**config.mk**
```make
export PLATFORM = ihp-sg13g2
export DESIGN_NAME = uart_rx_core
export DESIGN_NICKNAME = d
export VERILOG_FILES = /design/src/rtl/uart_rx_core.sv
export SDC_FILE = /design/constraint.sdc
export NUM_CORES = 1
export LEC_CHECK = 0
export BUFFER_PORTS_ARGS = -buffer_cell sg13g2_buf_2
export CORE_ASPECT_RATIO = 2
export CORE_MARGIN = 17
export CORE_UTILIZATION = 40
export DETAILED_ROUTE_END_ITERATION = 7
export GPL_TIMING_DRIVEN = 1
export PLACE_DENSITY = 0.65
export SLEW_MARGIN = 20
export SYNTH_ARGS = -nofsm -noshare
export SYNTH_HDL_FRONTEND = slang
export SYNTH_SLANG_ARGS = --single-unit
```
**constraint.sdc**
```tcl
create_clock -name clk_i -period 1.49 [get_ports clk_i]
set_clock_uncertainty 0.15 [all_clocks]
set_input_delay 0.0745 -clock clk_i [delete_from_list [all_inputs] [get_ports clk_i]]
set_output_delay 0.0745 -clock clk_i [all_outputs]
set_load 0.01 [all_outputs]
```
**src/rtl/uart_rx_core.sv**
```systemverilog
// uart_rx_core: 8N1 UART receiver (LSB first) with a 2-FF input synchronizer,
// a valid/ready output register and sticky framing-error / overrun flags.
module uart_rx_core #(
    parameter int unsigned CLKS_PER_BIT = 104
) (
    input  logic       clk_i,
    input  logic       rst_i,
    input  logic       rx_i,
    output logic [7:0] data_o,
    output logic       valid_o,
    input  logic       ready_i,
    output logic       frame_err_o,
    output logic       overrun_o,
    input  logic       clear_i,
    output logic       busy_o
);
    localparam int unsigned CW = (CLKS_PER_BIT > 1) ? $clog2(CLKS_PER_BIT) : 1;
    localparam logic [CW-1:0] FULL_M1 = CW'(CLKS_PER_BIT - 1);
    localparam logic [CW-1:0] HALF_M1 = CW'(CLKS_PER_BIT / 2 - 1);

    typedef enum logic [2:0] {IDLE, START, DATA, STOP, WAIT_HIGH} state_e;

    state_e        state_q, state_d;
    logic          sync_q, rx_s_q;
    logic [CW-1:0] cnt_q, cnt_d;
    logic [2:0]    idx_q, idx_d;
    logic [7:0]    shift_q, shift_d;
    logic [7:0]    data_q;
    logic          valid_q, ferr_q, ovr_q, busy_q, busy_d;
    logic          byte_done, stop_bad;

    always_ff @(posedge clk_i) begin
        if (rst_i) begin
            state_q <= IDLE;
        end else begin
            state_q <= state_d;
        end
    end

    always_comb begin
        state_d = state_q;
        unique case (state_q)
            IDLE:      if (!rx_s_q) state_d = START;
            START:     if (cnt_q == HALF_M1) state_d = rx_s_q ? IDLE : DATA;
            DATA:      if (cnt_q == FULL_M1 && idx_q == 3'd7) state_d = STOP;
            STOP:      if (cnt_q == FULL_M1) state_d = rx_s_q ? IDLE : WAIT_HIGH;
            WAIT_HIGH: if (rx_s_q) state_d = IDLE;
            default:   state_d = IDLE;
        endcase
    end

    always_comb begin
        cnt_d     = cnt_q + 1'b1;
        idx_d     = idx_q;
        shift_d   = shift_q;
        byte_done = 1'b0;
        stop_bad  = 1'b0;
        unique case (state_q)
            IDLE, WAIT_HIGH: cnt_d = '0;
            START: begin
                if (cnt_q == HALF_M1) begin
                    cnt_d = '0;
                    idx_d = '0;
                end
            end
            DATA: begin
                if (cnt_q == FULL_M1) begin
                    cnt_d          = '0;
                    shift_d[idx_q] = rx_s_q;
                    idx_d          = idx_q + 3'd1;
                end
            end
            STOP: begin
                if (cnt_q == FULL_M1) begin
                    cnt_d     = '0;
                    byte_done = rx_s_q;
                    stop_bad  = !rx_s_q;
                end
            end
            default: cnt_d = '0;
        endcase
        // busy is registered from the next state so it tracks the state register exactly
        busy_d = (state_d != IDLE);
    end

    always_ff @(posedge clk_i) begin
        if (rst_i) begin
            sync_q  <= 1'b1;
            rx_s_q  <= 1'b1;
            cnt_q   <= '0;
            idx_q   <= '0;
            shift_q <= '0;
            busy_q  <= 1'b0;
        end else begin
            sync_q  <= rx_i;
            rx_s_q  <= sync_q;
            cnt_q   <= cnt_d;
            idx_q   <= idx_d;
            shift_q <= shift_d;
            busy_q  <= busy_d;
        end
    end

    // A completing byte may take the slot that is being consumed in the same cycle.
    always_ff @(posedge clk_i) begin
        if (rst_i) begin
            data_q  <= '0;
            valid_q <= 1'b0;
            ferr_q  <= 1'b0;
            ovr_q   <= 1'b0;
        end else begin
            if (byte_done && (!valid_q || ready_i)) begin
                data_q  <= shift_q;
                valid_q <= 1'b1;
            end else if (valid_q && ready_i) begin
                valid_q <= 1'b0;
            end
            ferr_q <= stop_bad | (ferr_q & ~clear_i);
            ovr_q  <= (byte_done & valid_q & ~ready_i) | (ovr_q & ~clear_i);
        end
    end

    assign data_o      = data_q;
    assign valid_o     = valid_q;
    assign frame_err_o = ferr_q;
    assign overrun_o   = ovr_q;
    assign busy_o      = busy_q;

endmodule

```
==> reports/qor.yml, run 1 <==
synth_xor_area_share_pct: 2.82
fp-row-count: 32
p_leak_nw: 244
postPlaceCellArea_mm2: 0.00351
hpwlAfterDp_mm: 3.78
fin_ws_ns: 0.111
core_mm2: 0.00743
required_ns: 1.44
slew_viol_final: 0
crit_slowest_cell: "dfrbpq_1"
synth.avg_cell_area_um2: 18.9
ios: 17
ys_warn_count: 1
place.gp.congestion: 0.447
relSlewSlack_pct: 88.7
status: "finished, final reports clean"
vias_per_cell: 5.39
ctsLongestPathBuffers: 2
setup_violations: 0
synth_top_area_share_pct: 55.5
ff2ff_path_depth: 6
critPathTopFamily: "simple AND/OR/NAND/NOR gates"
max_freq_mhz: 725
min_to: "rx_s_q"
synth_compound_area_share_pct: 6.11
final_cell_mix: "dfrbpq_1 (35), tiehi (35), buf_2 (20)"
peakVddDrop_uv: 2830
first_global_vias: 1220
whs_path_depth: 1
hp-start: "sync_q"
synth_simple_gate_area_share_pct: 24.3
area_growth_pct: 21.0
critPathLaunchType: "flip-flop"
period_needed_ns: 1.38
ys_seq_area_share_pct: 55.5
track_usage_pct: 5.01
design.die.area_mm2: 0.0152
synthFlopType: "dfrbpq_1"
cts_root_buf: "buf_4"
synth_comb_area_leader: "simple AND/OR/NAND/NOR gates"
stdcell_area_mm2: 0.00374
rrSetupSlack_ns: 0.11
grt_antenna_before_repair: 0
crit_fanout: 8
tightestPinTransition_ns: 0.283
worst_setup_path_end_kind: "flip-flop"
r2r_start: "cnt_q[0]"
initial_core_util_pct: 41.6
totalWireLength_mm: 4.64
holdWs_ns: 0.134
die-height_um: 158
crit_chain: "nand3_1, nor4_2, nand4_1, buf_2, mux2_1, nor2b_1"
syn_inst: 163
htreeDepth: 3
setup_tns_ns: 0
first_iter_violations: 99
ys_ff_latch: 35
netlist_area_mm2: 0.00309
crit_buf_inv: 1
muxShareOfSynthArea_pct: 8.23
ys_types: 32
die_x_um: 96.1
critPathKind: "flip-flop to flip-flop"
wl_per_cell_um: 19.5
drv_fanout: 0
first_pass_iters: 4
cts_buffers: 9
rr_endpoint: "data_o[6]"
drc: 0
final_net_count: 240
hold_violations: 0
via_count: 1283
synthTopCellsByArea: "dfrbpq_1 (56%), mux2_1 (8.2%), nor2b_1 (5.3%), nor2_1 (3.3%), a21oi_1 (3.2%)"
grt_overflow: 0
clock_latency_ns: 0.23
crit_arrival_ns: 1.33
numClockSinks: 35
port_buffers: 16
taps: 0
diodes: 0
rsz0062_at_grt: "no"
post-place-ws_ns: 0.0880
worstHoldPathType: "flip-flop to flip-flop"
min_period_over_period_pct: 92.6
cts_tree: "done"
grt_pass1_wl_mm: 7.65
maxCapViolations: 0
grt_max_degree: 9
fin_util_pct: 50.3
drive_gt1_share_pct: 13.4
p_per_area_mw_per_mm2: 473
final_antenna_net_count: 0
cts_setup_buffers: 0
yosysTopAreaCell: "dfrbpq_1"
clkTransAtPathRegs_ns: 0.04
worst_path_largest_cell_delay_ns: 0.23
==> worst max-delay path by stage <==
stage	slack, ns	start	end	depth (start not counted)
floorplan	0.11	cnt_q[2]	data_o[0]	6
global placement	0.11	cnt_q[0]	shift_q[4]	6
detailed placement	0.09	cnt_q[0]	shift_q[1]	6
CTS	0.06	cnt_q[0]	shift_q[1]	6
global route	0.003	cnt_q[0]	busy_o	6
finish	0.11	cnt_q[0]	data_o[6]	6
==> state kept, by name, summed over array words and instances, names as in the netlist <==
name,count
rx_s_q,1
idx_q,3
cnt_q,7
data_o,8
overrun_o,1
shift_q,8
sync_q,1
busy_o,1
frame_err_o,1
valid_o,1
state_q,3
==> logic make-up (layout without fill, tap and decap cells) <==
family / after synthesis / in the layout
buffers and inverters: 9 / 50
multiplexers: 14 / 14
other: 1 / 35
AO/OA/AOI/OAI: 19 / 19
flip-flops: 35 / 35
XOR/XNOR: 6 / 6
AND/OR/NAND/NOR: 79 / 79
==> per-layer routing <==
metal   vias to the layer above  global-route usage, %  routed length, µm
Metal5                        -                      0                  0
Metal4                        0                      0                181
Metal3                       23                   5.79               1530
Metal2                      547                   15.8               2920
Metal1                      713                      -                  -
==> final cells by class <==
| class | instances | area [µm²] |
|---|---|---|
| fillers | 443 | 3700 |
| flip-flops and latches | 35 | 1710 |
| multi-input cells | 118 | 1280 |
| repair buffers | 34 | 319 |
| tie cells | 35 | 254 |
| clock buffers | 9 | 131 |
| clock inverters | 5 | 27.2 |
| inverters | 2 | 10.9 |
==> report_power, final <==
| part | total, mW | switching, mW | internal, mW |
|---|---|---|---|
| Sequential | 1.27 | 0.00385 | 1.27 |
| Clock | 0.448 | 0.217 | 0.231 |
| Combinational | 0.0437 | 0.0253 | 0.0183 |
| Total | 1.77 | 0.246 | 1.52 |
==> through the flow <==
stage                     power [mW]  cells
after floorplan                 1.31    197
after global placement          1.33    220
after detailed placement        1.33    220
after CTS                       1.78    238
after global routing            1.84    238
final                           1.77    238
==> cell usage after synthesis (3+ instances only) <==
| master | instances |
|---|---|
| a21oi_1 | 11 |
| and2_1 | 4 |
| buf_1 | 4 |
| dfrbpq_1 | 35 |
| mux2_1 | 14 |
| nand2_1 | 4 |
| nand2b_1 | 10 |
| nand3_1 | 4 |
| nand4_1 | 9 |
| nor2_1 | 14 |
| nor2b_1 | 18 |
| nor4_1 | 3 |
| o21ai_1 | 3 |
| or2_1 | 3 |
| xnor2_1 | 4 |
==> what timing repair did <==
item                                    in CTS  in global routing
endpoints found under the hold margin       13                  0
gates resized for setup                      0                  2
endpoints found under the setup margin       0                  5
hold buffers                                 4                  0
(Power assumes the default switching activity.)
==> inputs of run 2 (changes only) <==
BUFFER_PORTS_ARGS = unset   (was -buffer_cell sg13g2_buf_2)
DONT_BUFFER_PORTS = 1   (was unset)
PLACE_DENSITY = 0.63   (was 0.65)
==> run 2 against run 1 <==
Net effect: the flow now finishes with violations (max-fanout violations); maximum frequency shrank 0.38%; sequential share of layout area rose by 1.7 points; register-to-register slack hardly changed; critical path type unchanged; critical endpoint is now busy_o; final cell count down 7.6%; sequential power barely moved; largest cell class unchanged; routed wire length rose by 7.3%.
==> reports/qor.yml, run 2 (synthesis gave the netlist of run 1 again) <==
clkTransAtPathRegs_ns: 0.04
design.die.area_mm2: 0.0152
ff2ff_path_depth: 6
htreeDepth: 3
worstHoldPathType: "flip-flop to flip-flop"
mostFrequentLayoutCell: "tiehi"
violations: "max-fanout violations"
p_leak_nw: 251
first_pass_iters: 4
diodes: 0
crit_end: "busy_o"
track_usage_pct: 5.09
area_growth_pct: 17.0
slew_viol_final: 0
crit_fanout: 4
cts_root_buf: "buf_4"
hold_violations: 0
grt_overflow: 0
critPathLaunchType: "flip-flop"
seqPwrFrac_pct: 72.2
ctsLongestPathBuffers: 2
rrSetupSlack_ns: 0.11
rr_endpoint: "busy_o"
drive_gt1_share_pct: 8.18
period_needed_ns: 1.38
relSlewSlack_pct: 80.0
maxCapViolations: 0
stdcell_count: 220
cts_buffers: 9
p_int_mw: 1.52
place.gp.congestion: 0.439
tightestPinTransition_ns: 0.502
hp-start: "cnt_q[0]"
grt_pass1_wl_mm: 7.78
drv_fanout: 1
grt_max_degree: 30
required_ns: 1.45
port_buffers: 0
vias_per_cell: 5.69
drc: 0
r2r_start: "cnt_q[1]"
fp-row-count: 32
via_count: 1251
totalWireLength_mm: 4.98
combPwrFrac_pct: 2.3
setup_violations: 0
hpwlAfterDp_mm: 3.71
min_period_over_period_pct: 92.9
core_mm2: 0.00743
postPlaceCellArea_mm2: 0.00332
initial_core_util_pct: 41.6
peakVddDrop_uv: 7150
switchingPower_uw: 247
crit_arrival_ns: 1.34
cts_tree: "done"
final_antenna_net_count: 0
fin_util_pct: 48.6
p_clk_share_pct: 25.5
critPathKind: "flip-flop to flip-flop"
status: "complete, but fails checks"
ios: 17
numClockSinks: 35
wl_per_cell_um: 22.6
worstSetupStartpoint: "cnt_q[1]"
stdcell_area_mm2: 0.00361
taps: 0
first_iter_violations: 58
die_x_um: 96.1
clock_latency_ns: 0.22
fillers: 436
max_freq_mhz: 722
first_global_vias: 1203
p_per_area_mw_per_mm2: 489
grt_antenna_before_repair: 0
die-height_um: 158
worst_setup_path_end_kind: "flip-flop"
swShare_pct: 14.0
final_net_count: 222
final_cell_mix: "tiehi (35), dfrbpq_1 (32), nor2b_1 (18)"
placed_cells_incl_taps: 198
==> run 2: changes by cell type in the layout (fill, tap and decap cells not counted) <==
cell / before / now
dfrbpq_2: 0 / 3
dlygate4sd3_1: 4 / 7
buf_4: 9 / 10
dfrbpq_1: 35 / 32
buf_1: 10 / 6
buf_2: 20 / 2
==> run 2: worst max-delay path, cell delays in order (launching register included) <==
cell and delay, ns:
dfrbpq_2 0.21, nand3_1 0.12, buf_1 0.11, or4_1 0.20, a221oi_1 0.18, a21oi_1 0.13, or3_1 0.17
==> run 2: power by group through the flow <==
stage               Clock, mW  Combinational, mW  Sequential [mW]
global placement            0             0.0223             1.29
finish                  0.450             0.0412             1.28
detailed placement          0             0.0223             1.29
floorplan                   0             0.0257             1.29
CTS                     0.467             0.0282             1.27
global route            0.520             0.0466             1.27
==> run 2: how the worst min path moves through the flow <==
stage,endpoint,slack [ns],cells past startpoint
floorplan,sync_q,0.03,1
global placement,overrun_o,-0.006,1
detailed placement,valid_o,-0.006,1
CTS,idx_q[2],-0.25,1
global route,rx_s_q,0.16,2
finish,cnt_q[0],0.14,1
==> run 2: repair_timing <==
action | 4_1_cts | 5_1_grt
endpoints found under the setup margin | 0 | 17
endpoints found under the hold margin | 34 | 27
setup buffers | 0 | 1
resized for setup | 0 | 5
hold buffers | 4 | 3
==> run 2: area by class of cell <==
class	count	area [µm²]	area share (%)
clock buffer	9	131	3.62
timing repair buffer	16	191	5.27
inverter	2	10.9	0.301
tie	35	254	7.03
multi-input combinational	118	1280	35.4
sequential	35	1720	47.6
clock inverter	5	27.2	0.753
==> run 2: stage by stage <==
stage	worst slack (ns)	TNS [ns]	power (mW)	hold WS (ns)
after floorplan	0.107	0	1.31	0.0297
after global placement	0.109	0	1.31	-0.00574
after detailed placement	0.0369	0	1.31	-0.00559
after CTS	0.0172	0	1.77	-0.247
after global routing	-0.00573	-0.00573	1.84	0.155
final	0.106	0	1.77	0.135
==> run 2: layer usage <==
metal   track usage [%]  vias up  wire (µm)
Metal1                -      675          -
Metal2             16.4      541       3180
Metal3             5.52       35       1510
Metal4            0.168        0        289
Metal5                0        -          0
==> inputs of run 3 (changes only) <==
CTS_BUF_LIST = sg13g2_buf_8   (was unset)
PLACE_DENSITY = 0.6   (was 0.63)
clock period = 1.5 ns   (was 1.49 ns; I/O delays follow)
==> run 3 against run 2 <==
Net effect: the flow still finishes with violations (max-fanout violations); clock power rose by 57%; worst hold slack improved by 0.017 ns; worst setup slack got worse by 0.015 ns; global-route usage fell by 0.092 points; routed wire length fell by 4.4%; non-clock buffer count rose by 3; critical endpoint is now shift_q[0]; largest cell class unchanged; highest routed layer unchanged.
==> reports/qor.yml, run 3 (synthesis gave the netlist of run 1 again) <==
violations: "max-fanout violations"
grt_use_metal4_pct: 0.101
rsz0062_at_grt: "no"
stdcell_count: 223
clkTransAtPathRegs_ns: 0.03
crit_chain: "nand2_1, nor4_2, buf_2, buf_1, nand4_1, mux2_1, nor2b_1"
clock_latency_ns: 0.17
worstSetupStartpoint: "cnt_q[6]"
via_count: 1264
htreeDepth: 3
p_per_area_mw_per_mm2: 545
grt_overflow: 0
setup_violations: 0
multi_input_area_mm2: 0.00128
design.die.area_mm2: 0.0152
first_iter_violations: 73
final_antenna_net_count: 0
hold_violations: 0
drive_gt1_share_pct: 6.28
ff2ff_path_depth: 7
p_leak_nw: 245
crit_slowest_cell: "dfrbpq_1"
track_usage_pct: 5.00
vias_per_cell: 5.67
required_ns: 1.38
seqCellArea_mm2: 0.00171
critPathTopFamily: "simple AND/OR/NAND/NOR gates"
first_pass_iters: 4
grt_antenna_before_repair: 0
rrSetupSlack_ns: 0.09
holdWs_ns: 0.152
crit_buf_inv: 2
ctsLongestPathBuffers: 2
totalWireLength_mm: 4.76
crit_fanout: 6
grt_pass1_wl_mm: 7.70
ios: 17
status: "complete, but fails checks"
grt.busiest_layer: "Metal2"
worst_setup_path_end_kind: "flip-flop"
grt_util_metal3_pct: 5.62
place.gp.congestion: 0.439
cts_root_buf: "buf_8"
fp-row-count: 32
min_to: "shift_q[2]"
placed_cells_incl_taps: 201
rr_endpoint: "shift_q[0]"
whs_path_depth: 2
wl_per_cell_um: 21.3
maxCapViolations: 0
critPathLaunchType: "flip-flop"
diodes: 0
initial_core_util_pct: 41.6
fillers: 448
worstHoldPathType: "flip-flop to flip-flop"
critPathKind: "flip-flop to flip-flop"
die-height_um: 158
drv_fanout: 1
r2r_start: "cnt_q[6]"
relSlewSlack_pct: 80.5
cts_buffers: 9
port_buffers: 0
setup_tns_ns: 0
taps: 0
hpwlAfterDp_mm: 3.59
crit_arrival_ns: 1.29
hp-start: "shift_q[2]"
max_freq_mhz: 709
first_global_vias: 1220
core_mm2: 0.00743
grt_max_degree: 30
final_net_count: 225
peakVddDrop_uv: 5740
cts_tree: "done"
metal2_usage_pct: 15.9
drc: 0
period_needed_ns: 1.41
numClockSinks: 35
final_cell_mix: "dfrbpq_1 (35), tiehi (35), nor2b_1 (18)"
slew_viol_final: 0
min_period_over_period_pct: 94.0
tightestPinTransition_ns: 0.490
worst_path_largest_cell_delay_ns: 0.21
area_growth_pct: 19.9
die_x_um: 96.1
-- run 3: cell types whose count changed in the layout (fill, tap and decap cells not counted) --
cell,delta
dfrbpq_1,+3
buf_8,+9
buf_4,-10
dfrbpq_2,-3
buf_1,+4
-- run 3: how the worst max path moves through the flow --
stage | slack (ns) | to | cells after the start
after detailed placement | 0.03 | shift_q[0] | 7
after global placement | 0.06 | shift_q[0] | 7
after global routing | 0.02 | shift_q[0] | 7
final | 0.09 | shift_q[0] | 7
after CTS | 0.01 | shift_q[0] | 7
after floorplan | 0.12 | data_o[0] | 6
-- run 3: tightest hold or removal path: cells and delay by family, from the launching register on --
kind | cells | cell delay [ns]
simple gates | 1 | 0.04
flops | 1 | 0.17
compound gates | 1 | 0.05
-- run 3: power by group --
group          total [mW]  switching [mW]  internal (mW)
registers            1.27         0.00383           1.27
clock network       0.705           0.256          0.449
logic              0.0408          0.0237         0.0171
total                2.02           0.283           1.73
-- run 3: cell type report --
class	instances	share of cell area (%)
clock buffers	9	5.73
clock inverters	5	0.735
inverters	2	0.294
multi-input cells	118	34.5
flip-flops and latches	35	46.3
tie cells	35	6.86
repair buffers	19	5.54
-- run 3: metrics by stage --
step | instance area (µm²) | setup slack, ns | util [%] | total power [mW]
3_5_place_dp | 3340 | 0.0251 | 44.9 | 1.30
5_1_grt | 3700 | 0.0161 | 49.8 | 2.09
6_report | 3700 | 0.0904 | 49.8 | 2.02
4_1_cts | 3650 | 0.0144 | 49.0 | 2.02
3_3_place_gp | 3340 | 0.0631 | 44.9 | 1.30
2_1_floorplan | 3330 | 0.117 | - | 1.31
-- run 3: metal layers --
| metal | vias up | part of all wire [%] | wire length (µm) |
|---|---|---|---|
| Metal5 | - | 0 | 0 |
| Metal4 | 0 | 5.7 | 272 |
| Metal3 | 30 | 33 | 1550 |
| Metal2 | 550 | 62 | 2940 |
| Metal1 | 684 | - | - |
-- run 3: repair_timing --
action,CTS,global route
hold buffers,4,3
gates resized for setup,0,1
hold endpoints to repair,33,27
endpoints found under the setup margin,0,7
setup buffers,0,1
